Note: the PDK is modified. The flow below ran on ASAP7 with modified .lib files, in which the cells' delays, pin capacitances and power were randomly rescaled. The results are therefore not those of the original ASAP7. The other PDK files (.lef, .gds, wire RC) are unchanged.

===== src/rtl/rxll_pkg.sv =====
// Shared definitions for the RX link-layer FIS scheduler: FIS type codes and
// the scheduler state encoding.
package rxll_pkg;

  localparam logic [7:0] FIS_TYPE_D2H_REG   = 8'h34;
  localparam logic [7:0] FIS_TYPE_DMA_ACT   = 8'h39;
  localparam logic [7:0] FIS_TYPE_DMA_SETUP = 8'h41;
  localparam logic [7:0] FIS_TYPE_DATA      = 8'h46;
  localparam logic [7:0] FIS_TYPE_PIO_SETUP = 8'h5F;
  localparam logic [7:0] FIS_TYPE_SDB       = 8'hA1;

  typedef enum logic [2:0] {
    ST_IDLE,
    ST_HDR,
    ST_REG,
    ST_DATA,
    ST_DROP,
    ST_DONE
  } state_e;

endpackage


===== src/rtl/rxll_fis_sched.sv =====
// Drains the RX link-layer FIFO one FIS at a time, steering data FIS payload to
// the DMA stream and every other FIS type into the shadow register file.
module rxll_fis_sched
  import rxll_pkg::*;
#(
  parameter int unsigned C_REG_DEPTH = 7,
  parameter logic [7:0]  C_DATA_TYPE = FIS_TYPE_DATA,
  parameter int unsigned C_LEN_W     = 12
) (
  input  logic               sys_clk,
  input  logic               sys_rst_n,
  input  logic               enable,
  input  logic               flush,
  input  logic               rxfifo_empty,
  input  logic [31:0]        rxfifo_data,
  input  logic               rxfifo_sof,
  input  logic               rxfifo_eof,
  output logic               rxfifo_rd_en,
  output logic [31:0]        dma_data,
  output logic               dma_valid,
  output logic               dma_last,
  input  logic               dma_ready,
  output logic               fis_wr_en,
  output logic [2:0]         fis_waddr,
  output logic [31:0]        fis_wdata,
  output logic               fis_done,
  output logic [7:0]         fis_type,
  output logic [C_LEN_W-1:0] fis_len,
  output logic               err_oversize,
  output logic               busy
);

  localparam logic [2:0] REG_LAST = 3'(C_REG_DEPTH);

  state_e               state_q, state_d;
  logic [2:0]           idx_q, idx_d;
  logic [C_LEN_W-1:0]   cnt_q, cnt_d;
  logic [7:0]           type_r_q, type_r_d;
  logic                 fis_done_q, fis_done_d;
  logic [7:0]           fis_type_q, fis_type_d;
  logic [C_LEN_W-1:0]   fis_len_q, fis_len_d;
  logic                 err_q, err_d;

  always_comb begin
    state_d      = state_q;
    idx_d        = idx_q;
    type_r_d     = type_r_q;
    rxfifo_rd_en = 1'b0;
    dma_valid    = 1'b0;
    dma_last     = 1'b0;
    fis_wr_en    = 1'b0;
    fis_waddr    = 3'd0;
    err_d        = 1'b0;

    case (state_q)
      ST_IDLE: begin
        if (!rxfifo_empty) begin
          if (!rxfifo_sof)  state_d = ST_DROP;
          else if (enable)  state_d = ST_HDR;
        end
      end

      ST_HDR: begin
        if (flush) begin
          state_d = ST_DROP;
        end else if (!rxfifo_empty) begin
          rxfifo_rd_en = 1'b1;
          type_r_d     = rxfifo_data[7:0];
          if (rxfifo_data[7:0] == C_DATA_TYPE) begin
            state_d = rxfifo_eof ? ST_DONE : ST_DATA;
          end else begin
            fis_wr_en = 1'b1;
            idx_d     = 3'd1;
            state_d   = rxfifo_eof ? ST_DONE : ST_REG;
          end
        end
      end

      ST_REG: begin
        if (flush) begin
          state_d = ST_DROP;
        end else if (!rxfifo_empty) begin
          // A new sof here means the previous frame lost its eof; restart on it.
          if (rxfifo_sof) begin
            err_d   = 1'b1;
            state_d = ST_IDLE;
          end else if (idx_q == REG_LAST) begin
            rxfifo_rd_en = 1'b1;
            err_d        = 1'b1;
            state_d      = rxfifo_eof ? ST_IDLE : ST_DROP;
          end else begin
            rxfifo_rd_en = 1'b1;
            fis_wr_en    = 1'b1;
            fis_waddr    = idx_q;
            idx_d        = idx_q + 3'd1;
            if (rxfifo_eof) state_d = ST_DONE;
          end
        end
      end

      ST_DATA: begin
        if (flush) begin
          state_d = ST_DROP;
        end else if (!rxfifo_empty) begin
          if (rxfifo_sof) begin
            err_d   = 1'b1;
            state_d = ST_IDLE;
          end else begin
            dma_valid    = 1'b1;
            dma_last     = rxfifo_eof;
            rxfifo_rd_en = dma_ready;
            if (dma_ready && rxfifo_eof) state_d = ST_DONE;
          end
        end
      end

      ST_DROP: begin
        if (!rxfifo_empty) begin
          rxfifo_rd_en = 1'b1;
          if (rxfifo_eof) state_d = ST_IDLE;
        end
      end

      ST_DONE: state_d = ST_IDLE;

      default: state_d = ST_IDLE;
    endcase

    cnt_d = cnt_q;
    if (state_d == ST_HDR && state_q != ST_HDR) cnt_d = '0;
    else if (rxfifo_rd_en && cnt_q != '1)       cnt_d = cnt_q + 1'b1;

    // Result registers load as DONE is entered so the pulse lines up with DONE.
    fis_done_d = (state_d == ST_DONE);
    fis_type_d = fis_type_q;
    fis_len_d  = fis_len_q;
    if (fis_done_d) begin
      fis_type_d = type_r_d;
      fis_len_d  = cnt_d;
    end
  end

  always_ff @(posedge sys_clk or negedge sys_rst_n) begin
    if (!sys_rst_n) begin
      state_q    <= ST_IDLE;
      idx_q      <= '0;
      cnt_q      <= '0;
      type_r_q   <= '0;
      fis_done_q <= 1'b0;
      fis_type_q <= '0;
      fis_len_q  <= '0;
      err_q      <= 1'b0;
    end else begin
      state_q    <= state_d;
      idx_q      <= idx_d;
      cnt_q      <= cnt_d;
      type_r_q   <= type_r_d;
      fis_done_q <= fis_done_d;
      fis_type_q <= fis_type_d;
      fis_len_q  <= fis_len_d;
      err_q      <= err_d;
    end
  end

  assign dma_data     = rxfifo_data;
  assign fis_wdata    = rxfifo_data;
  assign fis_done     = fis_done_q;
  assign fis_type     = fis_type_q;
  assign fis_len      = fis_len_q;
  assign err_oversize = err_q;
  assign busy         = (state_q != ST_IDLE);

endmodule


===== config.mk =====
export PLATFORM = asap7
export DESIGN_NAME = rxll_fis_sched
export DESIGN_NICKNAME = d
export VERILOG_FILES = /design/src/rtl/rxll_pkg.sv /design/src/rtl/rxll_fis_sched.sv
export SDC_FILE = /design/constraint.sdc
export NUM_CORES = 1
export LEC_CHECK = 0
export ABC_AREA = 1
export ABC_CLOCK_PERIOD_IN_PS = 420
export BC_NLDM_LIB_FILES = /design/modified/asap7sc7p5t_AO_RVT_FF_nldm_211120.lib /design/modified/asap7sc7p5t_INVBUF_RVT_FF_nldm_220122.lib /design/modified/asap7sc7p5t_OA_RVT_FF_nldm_211120.lib /design/modified/asap7sc7p5t_SIMPLE_RVT_FF_nldm_211120.lib /design/modified/asap7sc7p5t_SEQ_RVT_FF_nldm_220123.lib
export BUFFER_PORTS_ARGS = -buffer_cell BUFx2_ASAP7_75t_R
export CAP_MARGIN = 20
export CORE_MARGIN = 1.5
export CORE_UTILIZATION = 30
export CORNER = BC
export DETAILED_ROUTE_END_ITERATION = 8
export MAX_ROUTING_LAYER = M5
export SYNTH_ARGS = -nofsm -noshare
export SYNTH_HDL_FRONTEND = slang
export SYNTH_SLANG_ARGS = --single-unit

===== constraint.sdc =====
# times in ps, capacitances in fF
create_clock -name sys_clk -period 420 [get_ports sys_clk]
set_input_delay 0 -clock sys_clk [delete_from_list [all_inputs] [get_ports sys_clk]]
set_output_delay 0 -clock sys_clk [all_outputs]
set_load 10 [all_outputs]

===== asap7_excerpts/config.mk =====
# Excerpt of asap7/config.mk
# The design's config.mk overrides what is set with ?=.
export DONT_USE_CELLS          = *x1p*_ASAP7* *xp*_ASAP7*
export DONT_USE_CELLS          += SDF* ICG*
export PLACE_DENSITY ?= 0.60
export MIN_ROUTING_LAYER       ?= M2
export MIN_CLK_ROUTING_LAYER   ?= M4
export MAX_ROUTING_LAYER       ?= M7

===== asap7_excerpts/tech.lef =====
# Excerpt of asap7/lef/asap7_tech_1x_201209.lef
LAYER M1
  TYPE ROUTING ;
  DIRECTION VERTICAL ;
  PITCH 0.036 ;
  WIDTH 0.018 ;
END M1
LAYER M2
  TYPE ROUTING ;
  DIRECTION HORIZONTAL ;
  WIDTH 0.018 ;
  PITCH 0.045 0.036 ;
END M2
LAYER M3
  TYPE ROUTING ;
  DIRECTION VERTICAL ;
  PITCH 0.036 ;
  WIDTH 0.018 ;
END M3
LAYER M4
  TYPE ROUTING ;
  DIRECTION HORIZONTAL ;
  PITCH 0.048 ;
  WIDTH 0.024 ;
END M4
LAYER M5
  TYPE ROUTING ;
  DIRECTION VERTICAL ;
  PITCH 0.048 ;
  WIDTH 0.024 ;
END M5
LAYER M6
  TYPE ROUTING ;
  DIRECTION HORIZONTAL ;
  PITCH 0.064 ;
  WIDTH 0.032 ;
END M6
LAYER M7
  TYPE ROUTING ;
  DIRECTION VERTICAL ;
  PITCH 0.064 ;
  WIDTH 0.032 ;
  TYPE ROUTING ;
  DIRECTION VERTICAL ;
END M7
# Excerpt of asap7/lef/asap7sc7p5t_28_R_1x_220121a.lef
SITE asap7sc7p5t
  CLASS CORE ;
  SIZE 0.054 BY 0.270 ;
END asap7sc7p5t

===== asap7_excerpts/setRC.tcl =====
# Excerpt of asap7/setRC.tcl
# Resistance in kohm and capacitance in fF, per um of wire. Final timing uses extracted values instead.
set_layer_rc -layer M2 -resistance 4.62311E-02 -capacitance 1.84542E-01
set_layer_rc -layer M3 -resistance 3.63251E-02 -capacitance 1.53955E-01
set_layer_rc -layer M4 -resistance 2.03083E-02 -capacitance 1.89434E-01
set_layer_rc -layer M5 -resistance 1.93005E-02 -capacitance 1.71593E-01
set_layer_rc -layer M6 -resistance 1.18619E-02 -capacitance 1.76146E-01
set_layer_rc -layer M7 -resistance 1.25311E-02 -capacitance 1.47030E-01
set_wire_rc -signal -resistance 3.23151E-02 -capacitance 1.73323E-01
set_wire_rc -clock -resistance 5.13971E-02 -capacitance 1.44549E-01

===== asap7_excerpts/modified/cells.lib =====
/* modified .lib: these are not the original PDK's values */
/* An excerpt, not the whole library; the values are the modified ones that the flow read. Cells:
   for some kinds of gate, the type with the most total area after synthesis of run 1. Some cells of
   the worst setup path after layout of run 1 are included. Some of that path's arcs have their
   delay table, with only the index points near the path's slews and loads. Further tables are
   examples, with their first few index points only. Units and nominal conditions, the same in each
   file, are given once. Everything else is left out. */
/* /design/modified/asap7sc7p5t_AO_RVT_FF_nldm_211120.lib (modified) */
library (asap7sc7p5t_AO_RVT_FF_nldm_211120) {
  delay_model : table_lookup;
  capacitive_load_unit (1,ff);
  leakage_power_unit : "1pW";
  time_unit : "1ps";
  voltage_unit : "1V";
  nom_voltage : 0.77;
  lu_table_template (delay_template_7x7_x1) {
    variable_1 : input_net_transition;
    variable_2 : total_output_net_capacitance;
  }
  cell (AO21x1_ASAP7_75t_R) {
    area : 0.08748;
    leakage_power () {
      value : 75.4539;
    }
    pin (Y) {
      direction : output;
      function : "(A1 * A2) + (B)";
      timing () {
        related_pin : "A1";
        timing_sense : positive_unate;
        timing_type : combinational;
        cell_rise (delay_template_7x7_x1) {
          index_1 ("5, 10");
          index_2 ("0.72, 1.44, 2.88");
          values ( \
            "11.9363, 14.1383, 18.0824", \
            "12.7862, 14.9918, 18.9307" \
          );
        }
      }
    }
    pin (A1) {
      direction : input;
      capacitance : 0.837011;
      rise_capacitance : 0.837011;
      fall_capacitance : 0.825656;
    }
    pin (A2) {
      direction : input;
      capacitance : 0.856134;
      rise_capacitance : 0.856134;
      fall_capacitance : 0.855901;
    }
    pin (B) {
      direction : input;
      capacitance : 0.856525;
      rise_capacitance : 0.846204;
      fall_capacitance : 0.856525;
    }
  }
}
/* /design/modified/asap7sc7p5t_INVBUF_RVT_FF_nldm_220122.lib (modified) */
library (asap7sc7p5t_INVBUF_RVT_FF_nldm_211120) {
  lu_table_template (delay_template_7x7_x1) {
    variable_1 : input_net_transition;
    variable_2 : total_output_net_capacitance;
  }
  power_lut_template (power_template_7x7_x1) {
    variable_1 : input_transition_time;
    variable_2 : total_output_net_capacitance;
  }
  cell (BUFx2_ASAP7_75t_R) {
    area : 0.0729;
    leakage_power () {
      value : 58.2757;
    }
    pin (Y) {
      direction : output;
      function : "A";
      timing () {
        related_pin : "A";
        timing_sense : positive_unate;
        timing_type : combinational;
        cell_rise (delay_template_7x7_x1) {
          index_1 ("5, 10");
          index_2 ("1.44, 2.88, 5.76");
          values ( \
            "10.908, 12.8739, 16.3599", \
            "12.2188, 14.1796, 17.6677" \
          );
        }
      }
      internal_power () {
        related_pin : "A";
        rise_power (power_template_7x7_x1) {
          index_1 ("5, 10");
          index_2 ("1.44, 2.88, 5.76");
          values ( \
            "0.141943, 0.148421, 0.155296", \
            "0.137695, 0.143335, 0.14988" \
          );
        }
      }
    }
    pin (A) {
      direction : input;
      capacitance : 0.773236;
      rise_capacitance : 0.773236;
      fall_capacitance : 0.772786;
    }
  }
  cell (INVx1_ASAP7_75t_R) {
    area : 0.04374;
    leakage_power () {
      value : 22.5052;
    }
    pin (Y) {
      direction : output;
      function : "!A";
      timing () {
        related_pin : "A";
        timing_sense : negative_unate;
        timing_type : combinational;
        cell_rise (delay_template_7x7_x1) {
          index_1 ("10, 20, 40");
          index_2 ("5.76, 11.52, 23.04");
          values ( \
            "12.3146, 21.5144, 39.8825", \
            "14.4435, 23.6141, 41.9395", \
            "18.6712, 27.9872, 46.3858" \
          );
        }
      }
    }
    pin (A) {
      direction : input;
      capacitance : 0.724739;
      rise_capacitance : 0.724699;
      fall_capacitance : 0.724739;
    }
  }
}
/* /design/modified/asap7sc7p5t_OA_RVT_FF_nldm_211120.lib (modified) */
library (asap7sc7p5t_OA_RVT_FF_nldm_211120) {
  lu_table_template (delay_template_7x7_x1) {
    variable_1 : input_net_transition;
    variable_2 : total_output_net_capacitance;
  }
  power_lut_template (power_template_7x7_x1) {
    variable_1 : input_transition_time;
    variable_2 : total_output_net_capacitance;
  }
  cell (OAI21x1_ASAP7_75t_R) {
    area : 0.11664;
    leakage_power () {
      value : 64.1022;
    }
    pin (Y) {
      direction : output;
      function : "(!A1 * !A2) + (!B)";
      timing () {
        related_pin : "A2";
        timing_sense : negative_unate;
        timing_type : combinational;
        cell_fall (delay_template_7x7_x1) {
          index_1 ("80, 160");
          index_2 ("1.44, 2.88");
          values ( \
            "11.6409, 15.3669", \
            "14.0915, 19.0131" \
          );
        }
      }
      internal_power () {
        related_pin : "B";
        when : "(!A1 * A2)";
        rise_power (power_template_7x7_x1) {
          index_1 ("5, 10, 20");
          index_2 ("0.72, 1.44, 2.88");
          values ( \
            "0.291415, 0.29705, 0.304887", \
            "0.284664, 0.288064, 0.295249", \
            "0.284745, 0.287325, 0.290014" \
          );
        }
      }
    }
    pin (A1) {
      direction : input;
      capacitance : 1.58619;
      rise_capacitance : 1.58619;
      fall_capacitance : 1.5679;
    }
    pin (A2) {
      direction : input;
      capacitance : 1.38102;
      rise_capacitance : 1.37934;
      fall_capacitance : 1.38102;
    }
    pin (B) {
      direction : input;
      capacitance : 1.76498;
      rise_capacitance : 1.76419;
      fall_capacitance : 1.76498;
    }
  }
}
/* /design/modified/asap7sc7p5t_SIMPLE_RVT_FF_nldm_211120.lib (modified) */
library (asap7sc7p5t_SIMPLE_RVT_FF_nldm_250407) {
  lu_table_template (delay_template_7x7) {
    variable_1 : input_net_transition;
    variable_2 : total_output_net_capacitance;
  }
  cell (AND2x2_ASAP7_75t_R) {
    area : 0.08748;
    pin (Y) {
      direction : output;
      function : "(A * B)";
      timing () {
        related_pin : "B";
        timing_sense : positive_unate;
        timing_type : combinational;
        cell_rise (delay_template_7x7) {
          index_1 ("40, 80, 160, 320");
          index_2 ("1.44, 2.88");
          values ( \
            "12.876, 14.3548", \
            "15.5365, 17.0424", \
            "18.7153, 20.3479", \
            "22.2358, 24.0966" \
          );
        }
      }
    }
    pin (A) {
      direction : input;
      capacitance : 0.588148;
      rise_capacitance : 0.588148;
      fall_capacitance : 0.576405;
    }
    pin (B) {
      direction : input;
      capacitance : 0.600091;
      rise_capacitance : 0.599185;
      fall_capacitance : 0.600091;
    }
  }
  cell (AND3x1_ASAP7_75t_R) {
    area : 0.08748;
    cell_leakage_power : 41.2687;
    leakage_power () {
      value : 41.2687;
    }
    pin (Y) {
      direction : output;
      function : "(A * B * C)";
    }
    pin (A) {
      direction : input;
      capacitance : 0.679455;
      rise_capacitance : 0.678519;
      fall_capacitance : 0.679455;
    }
    pin (B) {
      direction : input;
      capacitance : 0.636945;
      rise_capacitance : 0.636945;
      fall_capacitance : 0.625327;
    }
    pin (C) {
      direction : input;
      capacitance : 0.671234;
      rise_capacitance : 0.671234;
      fall_capacitance : 0.658817;
    }
  }
  cell (NAND2x1_ASAP7_75t_R) {
    area : 0.08748;
    cell_leakage_power : 50.3857;
    leakage_power () {
      value : 50.3857;
    }
    pin (Y) {
      direction : output;
      function : "(!A) + (!B)";
    }
    pin (A) {
      direction : input;
      capacitance : 1.18688;
      rise_capacitance : 1.18688;
      fall_capacitance : 1.14984;
    }
    pin (B) {
      direction : input;
      capacitance : 1.1886;
      rise_capacitance : 1.18683;
      fall_capacitance : 1.1886;
    }
  }
  cell (NAND2x2_ASAP7_75t_R) {
    area : 0.1458;
    pin (Y) {
      direction : output;
      function : "(!A) + (!B)";
      timing () {
        related_pin : "A";
        timing_sense : negative_unate;
        timing_type : combinational;
        cell_rise (delay_template_7x7) {
          index_1 ("10, 20");
          index_2 ("23.04, 46.08, 92.16");
          values ( \
            "39.1202, 70.2435, 132.445", \
            "42.691, 73.8282, 136.034" \
          );
        }
      }
    }
    pin (A) {
      direction : input;
      capacitance : 2.309;
      rise_capacitance : 2.309;
      fall_capacitance : 2.23981;
    }
    pin (B) {
      direction : input;
      capacitance : 2.44394;
      rise_capacitance : 2.43975;
      fall_capacitance : 2.44394;
    }
  }
  cell (NOR2x1_ASAP7_75t_R) {
    area : 0.08748;
    cell_leakage_power : 48.1665;
    leakage_power () {
      value : 48.1665;
    }
    pin (Y) {
      direction : output;
      function : "(!A * !B)";
      timing () {
        related_pin : "A";
        timing_sense : negative_unate;
        timing_type : combinational;
        cell_rise (delay_template_7x7) {
          index_1 ("5, 10, 20");
          index_2 ("0.72, 1.44");
          values ( \
            "7.68816, 9.82867", \
            "9.06912, 11.278", \
            "10.8482, 13.4818" \
          );
        }
      }
    }
    pin (A) {
      direction : input;
      capacitance : 1.48164;
      rise_capacitance : 1.43174;
      fall_capacitance : 1.48164;
    }
    pin (B) {
      direction : input;
      capacitance : 1.5017;
      rise_capacitance : 1.5017;
      fall_capacitance : 1.49903;
    }
  }
  cell (OR2x2_ASAP7_75t_R) {
    area : 0.08748;
    cell_leakage_power : 85.4392;
    leakage_power () {
      value : 85.4392;
    }
    pin (Y) {
      direction : output;
      function : "(A) + (B)";
      timing () {
        related_pin : "A";
        timing_sense : positive_unate;
        timing_type : combinational;
        cell_rise (delay_template_7x7) {
          index_1 ("5, 10");
          index_2 ("1.44, 2.88");
          values ( \
            "15.8549, 18.4693", \
            "17.5873, 20.1949" \
          );
        }
      }
    }
    pin (A) {
      direction : input;
      capacitance : 0.665978;
      rise_capacitance : 0.651353;
      fall_capacitance : 0.665978;
    }
    pin (B) {
      direction : input;
      capacitance : 0.663569;
      rise_capacitance : 0.663569;
      fall_capacitance : 0.662906;
    }
  }
  cell (TIEHIx1_ASAP7_75t_R) {
    area : 0.04374;
    cell_leakage_power : 0.683228;
    leakage_power () {
      value : 0.683228;
    }
    pin (H) {
      direction : output;
      function : "1";
    }
  }
  cell (XOR2x2_ASAP7_75t_R) {
    area : 0.16038;
    cell_leakage_power : 111.981;
    leakage_power () {
      value : 111.981;
    }
    pin (Y) {
      direction : output;
      function : "(A * !B) + (!A * B)";
      timing () {
        related_pin : "A";
        timing_sense : non_unate;
        timing_type : combinational;
        cell_rise (delay_template_7x7) {
          index_1 ("5, 10");
          index_2 ("1.44, 2.88");
          values ( \
            "17.3685, 19.3123", \
            "18.4717, 20.4187" \
          );
        }
      }
    }
    pin (A) {
      direction : input;
      capacitance : 1.33441;
      rise_capacitance : 1.23108;
      fall_capacitance : 1.33441;
    }
    pin (B) {
      direction : input;
      capacitance : 1.44953;
      rise_capacitance : 1.44953;
      fall_capacitance : 1.44077;
    }
  }
}
/* /design/modified/asap7sc7p5t_SEQ_RVT_FF_nldm_220123.lib (modified) */
library (asap7sc7p5t_SEQ_RVT_FF_nldm_220123) {
  lu_table_template (delay_template_7x7) {
    variable_1 : input_net_transition;
    variable_2 : total_output_net_capacitance;
  }
  power_lut_template (passive_power_template_7x1) {
    variable_1 : input_transition_time;
  }
  cell (DFFASRHQNx1_ASAP7_75t_R) {
    area : 0.37908;
    leakage_power () {
      value : 133.47;
    }
    pin (QN) {
      direction : output;
      function : "IQN";
      timing () {
        related_pin : "CLK";
        timing_sense : non_unate;
        timing_type : rising_edge;
        cell_fall (delay_template_7x7) {
          index_1 ("10, 20, 40");
          index_2 ("5.76, 11.52, 23.04");
          values ( \
            "40.5474, 51.4221, 70.8183", \
            "42.511, 53.3837, 72.7762", \
            "45.4128, 56.2922, 75.7085" \
          );
        }
      }
    }
    pin (CLK) {
      direction : input;
      capacitance : 0.558499;
      rise_capacitance : 0.558499;
      fall_capacitance : 0.558283;
      internal_power () {
        when : "(!D * !RESETN * !SETN * !QN)";
        rise_power (passive_power_template_7x1) {
          index_1 ("5, 10, 20");
          values ( \
            "0.257565, 0.253838, 0.250228" \
          );
        }
      }
    }
    pin (D) {
      direction : input;
      capacitance : 0.692006;
      rise_capacitance : 0.692006;
      fall_capacitance : 0.688767;
    }
    pin (RESETN) {
      direction : input;
      capacitance : 0.891229;
      rise_capacitance : 0.891229;
      fall_capacitance : 0.888336;
    }
    pin (SETN) {
      direction : input;
      capacitance : 1.29255;
      rise_capacitance : 1.28994;
      fall_capacitance : 1.29255;
    }
    ff (IQN,IQNN) {
      clear : "!SETN";
      clocked_on : "CLK";
      next_state : "!D";
      preset : "!RESETN";
    }
  }
}

# results with the modified .lib
# ---- Use of the excerpt's cells after synthesis of run 1
# cell_type n total_area_um2
set synth_cell_usage {}
lappend synth_cell_usage {DFFASRHQNx1 48 18.196}
lappend synth_cell_usage {OAI21x1 64 7.465}
lappend synth_cell_usage {BUFx2 66 4.811}
lappend synth_cell_usage {INVx1 104 4.549}
lappend synth_cell_usage {AND3x1 44 3.849}
lappend synth_cell_usage {AND2x2 33 2.887}
lappend synth_cell_usage {XOR2x2 9 1.443}
lappend synth_cell_usage {AO21x1 12 1.050}
lappend synth_cell_usage {NOR2x1 5 0.437}
lappend synth_cell_usage {NAND2x1 4 0.350}
lappend synth_cell_usage {NAND2x2 1 0.146}
lappend synth_cell_usage {OR2x2 1 0.087}
lappend synth_cell_usage {TIEHIx1 1 0.044}
lappend synth_cell_usage {{other types (16)} 36 4.461}
lappend synth_cell_usage {{all cells} 428 49.776}

# ---- Worst setup path after layout of run 1, arc by arc
# Extracted parasitics: loads include the wires, and delays are computed at the effective capacitance, not at the whole load.
dict set report layout_launch {
  path_kind {flip-flop to flip-flop}
  launch_clk_at_ps 37.4
}
# cell_type arc edge_in_out input_wire_delay_ps in_slew_ps fanout load_fF cell_delay_ps t_out_ps
set layout_arcs {}
lappend layout_arcs {DFFASRHQNx1 {CLK -> QN} {rise -> fall} 0.0 17.1 8 6.74 43.6 80.9}
lappend layout_arcs {AND3x1 {C -> Y} {fall -> fall} 0.4 32.8 3 4.93 16.6 98.0}
lappend layout_arcs {NAND2x2 {A -> Y} {fall -> rise} 0.4 16.4 13 24.31 41.8 140.1}
lappend layout_arcs {AND2x2 {B -> Y} {rise -> rise} 1.2 84.3 1 1.93 16.1 157.5}
lappend layout_arcs {OAI21x1 {B -> Y} {rise -> fall} 0.2 6.9 11 9.90 18.7 176.4}
lappend layout_arcs {INVx1 {A -> Y} {fall -> rise} 0.6 39.3 12 19.44 35.8 212.9}
lappend layout_arcs {OAI21x1 {A2 -> Y} {rise -> fall} 9.4 83.8 1 1.93 13.0 235.2}
lappend layout_arcs {OAI21x1 {B -> Y} {fall -> rise} 0.2 18.1 1 0.93 5.9 241.3}
dict set report layout_path_end {
  arrival_ps 241.4
  required_ps 448.8
  slack_ps 207.4
}

# results with the modified .lib
==> metrics.txt, run 1 <==
run status completed; number of global-route vias before repair 3193; drt wl/cell 1.64 µm; Max FO, Critical Path 13; Power per Cell Area 11900 nW/µm²; CTS tree done; Post-CTS Setup Repair Bufs 0; area growth from synthesis to layout 9.81%; RSZ-0062 raised after global routing no; Ant. Diodes 0; dominant synthesized flop cell DFFASRHQNx1; initial drt markers 36; Max-Cap Viols 0; Data required, critical path 449 ps; M3 Wirelength 452 µm; Initial Utilization 30.5%; Fin Setup TNS 0 ps; global-route wire length before repair 1530 µm; count leader, synth INVx1; Clk pin slew, worst setup/hold paths 17 ps; Async SR Flop Fraction 100%; WL M2 387 µm; Crit Path Class flop to flop; gr usage total 6.08%; Syn Area/Cell 0.116 µm²; cts bufs inserted 5; Port Buffers 61; multi-input combinational cell area 20.1 µm²; fin crit share 50.6%; Final min period 213 ps; HP Class input port to output port; First-pass DRT Iterations 3; FF/Latch Area 18.2 µm²; Residual DRC 0; register area share after synthesis 36.6%; Syn Std Cell Area 49.8 µm²; Synth cell types 29; FILL cells 782; GPL Wtd Cong 0.639; max_slew headroom 52.2%; post-CTS resize count 0; Die Height 15.9 µm; cell row count 47; synthesized flop and latch total 48; worst skew pair latency 38 ps; DIE AREA 252 µm²; Tightest Pin Transition 153 ps; Crit. End Element flop; non-filler instance count after layout 579; Lkg Pwr 19.8 nW; detailed-route via count 3371; DR WL M4 76 µm; final setup violating endpoints 0; ratio of cells with drive above 1 in the final layout 30.7%; Yosys warnings 1; nets 525; largest net degree at the start of global routing 49; worst path arrival time 241 ps; final number of hold-violating endpoints 0; final slew viol count 0; Cells after DPL 553; most frequent cells after synthesis INVx1 (104), BUFx2 (66), OAI21x1 (64); Worst Setup Start Kind flop; Total Wirelength 950 µm; post-synth top area cell DFFASRHQNx1; Die X-Extent 15.9 µm; Via density 5.82; Synth area leaders DFFASRHQNx1 (37%), OAI21x1 (15%), BUFx2 (9.7%), INVx1 (9.1%), AND3x1 (7.7%); Hold WS 0.301 ps; H-tree depth 2; Clock Root Buffer BUFx4; Yosys top cell area share 36.6%; Routed Antenna Nets 0; fmax 4700 MHz; DP HPWL 726 µm; # IOs 134; Mapped Cells 428; Worst VDD drop 2170 µV; clk sinks 48; grt total ovfl 0; cts hold-fix bufs 19; clk_skew 2.25 ps; flop2flop setup slack 207 ps; Longest Clk Path Bufs 2; area of the core 163 µm²
## worst paths after layout
path / start / cells after the start / endpoint
hold / removal: rxfifo_data[29] / 0 / dma_data[29]
min in group asynchronous: sys_rst_n / 2 / fis_len[1]
setup / recovery: state_q[2] / 7 / fis_len[2]
hold reg to reg: fis_type[1] / 1 / fis_type[1]
max in group asynchronous: sys_rst_n / 2 / fis_type[7]
setup reg to reg: state_q[2] / 7 / fis_len[2]
## routing by layer
layer	share of wire, %	GRT usage (%)
M3	48	9.24
M4	8.0	1.99
M7	0	-
M6	0	-
M2	41	10.5
M5	3.5	1.08
## metrics by stage
step	worst slack [ps]	power, W	instance area [µm²]	utilization, %
finish	207	0.000651	54.7	33.5
global route	201	0.000678	54.7	33.5
CTS	210	0.000657	54.7	33.5
detailed placement	213	0.000571	52.6	32.2
global placement	217	0.000567	52.6	32.2
floorplan	257	0.000567	51.8	-
## sequential cells by signal, indices dropped and copies added, names as in the netlist
register,flops
err_oversize,1
fis_type,8
cnt_q,12
fis_len,12
type_r_q,8
fis_done,1
state_q,3
idx_q,3
## area by class of cell
cell class	count	share of cell area [%]
multi-input cells	191	36.7
flip-flops and latches	48	33.3
repair buffers	80	10.7
inverters	111	9.20
well taps	94	5.01
tie cells	48	3.84
clock buffers	6	1.20
clock inverters	1	0.0800
## cells by family (layout without fill, tap and decap cells)
logic type | count (synthesis) | after routing | synth area share [%]
AO/OA/AOI/OAI | 83 | 83 | 18.8
buffers and inverters | 188 | 198 | 23.1
flip-flops | 48 | 48 | 36.6
XOR/XNOR | 9 | 9 | 2.90
AND/OR/NAND/NOR | 99 | 99 | 18.6
other | 1 | 48 | 0.0879
## worst max-delay path: stages (launching register included)
cell         delay [ps]
DFFASRHQNx1          44
AND3x1               17
NAND2x2              42
AND2x2               16
OAI21x1              19
INVx1                36
OAI21x1              13
OAI21x1               6
## power by group
group	internal (W)	switching, W	leakage, nW
Sequential	0.000165	0.0000385	3.73
Combinational	0.0000813	0.000282	15.7
Clock	0.0000238	0.0000598	0.354
Total	0.000271	0.000380	19.8
## layout by cell type (no fill, tap or decap), drive strengths merged, types with 3 or more instances in the layout
master,synthesis,final
AND2,39,39
AND3,45,45
AND4,4,4
AO21,12,12
BUF,77,86
DFFASRHQN,48,48
INV,111,112
NAND2,5,5
NOR2,5,5
OA21,3,3
OAI21,64,64
TIEHI,1,48
XOR2,9,9
No activity file was read; power rests on OpenSTA's default activity.
==> inputs of run 2 (changes only) <==
ABC_CLOCK_PERIOD_IN_PS = 220   (was 420)
clock period = 220 ps   (was 420 ps; I/O delays follow)
# results with the modified .lib
==> metrics.txt, run 2 (synthesized netlist as in run 1, its figures left out) <==
Worst Setup Start Kind flop; DIE AREA 252 µm²; CP max stage cell DFFASRHQNx1; Port Buffers 61; Crit. End Element flop; nets 534; gr usage total 6.21%; H-tree depth 2; Longest Clk Path Bufs 2; Die X-Extent 15.9 µm; Cells after DPL 555; WL M2 380 µm; cell mode on critical path OAI21x1; Total Wirelength 952 µm; largest net degree at the start of global routing 49; crit-path max cell delay 42 ps; Via density 5.72; ratio of cells with drive above 1 in the final layout 32.3%; Die Height 15.9 µm; GPL Wtd Cong 0.637; Clk pin slew, worst setup/hold paths 19 ps; RSZ-0062 raised after global routing no; Final min period 195 ps; cts bufs inserted 5; Power per Cell Area 22700 nW/µm²; Fin Setup TNS 0 ps; max_slew headroom 49.6%; commonest non-fill, non-tap cells in the layout INVx1 (104), BUFx2 (87), OAI21x1 (64); grt total ovfl 0; worst path arrival time 224 ps; run status completed; HP Class input port to output port; crit-path cells INVx2 > AND3x1 > AND2x2 > OAI21x1 > AND2x2 > BUFx2 > OAI21x1 > INVx1 > OAI21x1 > OAI21x1; non-filler instance count after layout 589; Largest delay share family, worst path buffers and inverters; post-CTS resize count 0; Tightest Pin Transition 161 ps; # IOs 134; most common cell after layout, fill and taps aside INVx1; final worst-path setup slack 24.8 ps; clk sinks 48; final slew viol count 0; Lkg Pwr 20.3 nW; FILL cells 819; Routed Antenna Nets 0; Worst VDD drop 4390 µV; pre-CTS WS 29.0 ps; clk_skew 2.89 ps; Initial Utilization 30.5%; final number of hold-violating endpoints 0; fmax 5120 MHz; Crit Path Class flop to flop; fin crit share 88.7%; M3 Wirelength 439 µm; area growth from synthesis to layout 11.5%; Ant. Diodes 0; cell row count 47; drt wl/cell 1.62 µm; global-route wire length before repair 1560 µm; Clock Root Buffer BUFx4; First-pass DRT Iterations 3; Max-Cap Viols 0; WP buf/inv 3; DP HPWL 720 µm; CTS tree done; worst skew pair latency 39 ps; number of global-route vias before repair 3211; Max FO, Critical Path 12; Data required, critical path 249 ps; detailed-route via count 3370; Final Util 34.0%; Residual DRC 0; area of the core 163 µm²; final setup violating endpoints 0; DR WL M4 89 µm; initial drt markers 84
## run 2: per-layer routing
metal | track usage, % | vias up | share of wire (%)
M1 | - | 1317 | -
M2 | 10.8 | 1795 | 40
M3 | 8.97 | 155 | 46
M4 | 2.21 | 103 | 9.3
M5 | 1.41 | 0 | 4.4
M6 | - | 0 | 0
M7 | - | - | 0
## run 2: cell type report
type / count / area, µm² / area share [%]
multi-input combinational: 191 / 20.1 / 36.1
sequential: 48 / 18.2 / 32.8
timing repair buffer: 89 / 6.52 / 11.7
inverter: 111 / 5.03 / 9.06
tap: 94 / 2.74 / 4.94
tie: 48 / 2.10 / 3.78
clock buffer: 6 / 0.685 / 1.23
clock inverter: 2 / 0.175 / 0.315
## run 2: power breakdown
part	leakage [nW]	internal, W	switching (W)
registers	3.73	0.000315	0.0000744
clock network	0.447	0.0000521	0.000124
logic	16.1	0.000157	0.000536
## run 2: path summary, 6_finish.rpt
| check | end | slack, ps | cells after the start | start |
|---|---|---|---|---|
| worst max-delay path | fis_len[10] | 25 | 10 | state_q[0] |
| max in group asynchronous | fis_type[5] | 184 | 2 | sys_rst_n |
| worst min register to register | fis_type[4] | 28 | 1 | fis_type[4] |
| min in group asynchronous | fis_len[3] | 2 | 2 | sys_rst_n |
| worst max register to register | fis_len[10] | 25 | 10 | state_q[0] |
| worst min-delay path | dma_data[29] | 0.3 | 0 | rxfifo_data[29] |
## run 2: timing repair
action / 4_1_cts / 5_1_grt
hold endpoints to repair: 40 / 0
setup buffers: 0 / 0
hold buffers: 26 / 0
## run 2: metrics by stage
stage               total power, W  area (µm²)  hold slack, ps
global placement           0.00108        52.8           0.342
detailed placement         0.00109        52.8           0.342
floorplan                  0.00108        51.8           -11.8
CTS                        0.00127        55.5           0.342
global route               0.00131        55.5           0.139
finish                     0.00126        55.5           0.301
## run 2: worst register-to-register path: cells and delay by family (launching register included)
kind	cells	stage delay, ps
buffers and inverters	3	60
AO/OA/AOI/OAI	4	47
flip-flops	1	42
AND/OR/NAND/NOR	3	36
==> inputs of run 3 (changes only) <==
CORE_UTILIZATION = 52   (was 30)
PLACE_DENSITY = 0.82   (was unset)
# results with the modified .lib
==> metrics.txt, run 3 (synthesized netlist as in run 1, its figures left out) <==
run status completed; cell mode on critical path AND2x4; flop2flop setup slack 33 ps; crit-path max cell delay 44 ps; Lkg Pwr 20.1 nW; fin crit share 87.7%; final number of hold-violating endpoints 0; Power per Cell Area 22800 nW/µm²; CTS tree done; DIE AREA 163 µm²; largest net degree at the start of global routing 49; nets 532; grt total ovfl 0; Hold WS 0.298 ps; Max-Cap Viols 0; Comb power frac 56.3%; DR WL M4 87 µm; area of the core 91.9 µm²; placed cell areas 52.1 µm²; commonest non-fill, non-tap cells in the layout INVx1 (105), BUFx2 (89), OAI21x1 (64); # IOs 134; worst skew pair latency 39 ps; Total Wirelength 914 µm; most common cell after layout, fill and taps aside INVx1; drt wl/cell 1.62 µm; ratio of cells with drive above 1 in the final layout 31.8%; Data required, critical path 220 ps; Worst Reg-to-Reg Cells 8; crit-path cells INVx2 > AND3x1 > AND2x4 > INVx4 > AND2x4 > AND2x4 > INVx4 > BUFx2; R2R Path Start state_q[0]; final std cell area, no fill 54.5 µm²; CP max stage cell DFFASRHQNx1; Sequential Power Share 31.4%; Final min period 193 ps; detailed-route via count 3347; Die Height 12.8 µm; cts hold-fix bufs 20; Pwr Total 0.00124 W; sw power 0.000732 W; max_slew headroom 50.8%; post-CTS resize count 0; Die X-Extent 12.8 µm; First-pass DRT Iterations 4; cts bufs inserted 5; global-route wire length before repair 1500 µm; Cell Int Power 0.000510 W; Initial Utilization 54.2%; clk_skew 4.89 ps; DP HPWL 684 µm; min-delay src rxfifo_data[12]; clock network power share 12.3%; Worst VDD drop 9190 µV; Crit. End Element output port; Clk pin slew, worst setup/hold paths 30 ps; Tightest Pin Transition 157 ps; final slew viol count 0; area growth from synthesis to layout 9.46%; GPL Wtd Cong 0.575; fmax 5190 MHz; Residual DRC 0; worst path arrival time 193 ps; Clock Root Buffer BUFx2; Post-CTS Setup Repair Bufs 0; M3 Wirelength 453 µm; Worst Setup Start Kind flop; initial drt markers 123; H-tree depth 2; Worst Hold Depth 0; Crit Path Class flop to output port; Max FO, Critical Path 13; final setup violating endpoints 0; RSZ-0062 raised after global routing no; Port Buffers 61; HP Class input port to output port; Via density 5.94; Final Util 59.3%; switch share 58.9%; clk sinks 48; gr usage total 8.98%; Longest Clk Path Bufs 2; Routed Antenna Nets 0; Fin Setup TNS 0 ps; cell row count 35; start point of the critical path state_q[0]; number of global-route vias before repair 3236; WL M2 311 µm; Ant. Diodes 0
==> run 3: changes by cell type in the layout (fill, tap and decap cells not counted), sizes merged <==
cell and delta:
BUF -2
==> run 3: per-stage QoR <==
step	cells	worst slack, ps
CTS	560	27.5
floorplan	475	57.1
global route	563	18.8
detailed placement	532	34.7
finish	563	27.1
global placement	532	39.0
==> run 3: power groups by stage <==
| stage | Clock [W] | Sequential (W) | Combinational [W] |
|---|---|---|---|
| floorplan | 0 | 0.000388 | 0.000695 |
| global placement | 0 | 0.000395 | 0.000686 |
| detailed placement | 0 | 0.000396 | 0.000694 |
| CTS | 0.000157 | 0.000390 | 0.000701 |
| global route | 0.000165 | 0.000395 | 0.000727 |
| finish | 0.000152 | 0.000390 | 0.000700 |
==> run 3: area by class of cell <==
cell class,instances,area [µm²]
Multi-Input combinational cell,191,20.1
Fill cell,465,37.4
Clock inverter,2,0.131
Sequential cell,48,18.2
Clock buffer,6,0.539
Timing Repair Buffer,87,6.39
Tap cell,70,2.04
Inverter,111,5.03
Tie cell,48,2.10
==> run 3: per-layer routing <==
layer	vias to the layer above	part of all wire, %	track usage (%)
M7	-	0	-
M6	0	0	-
M5	0	6.8	3.23
M4	120	9.5	2.10
M3	192	50	13.8
M2	1722	34	14.6
M1	1313	-	-
==> run 3: critical path, delay by kind of cell (launching register included) <==
family / cells / cell delay [ps]
buf+inv: 4 / 47
flops: 1 / 44
simple gates: 4 / 55
==> run 3: path summary, 6_finish.rpt <==
path                                end
max                        rxfifo_rd_en
min                        dma_data[12]
max reg2reg                  fis_len[8]
min reg2reg                 fis_type[3]
max in group asynchronous    fis_len[0]
min in group asynchronous   fis_type[2]
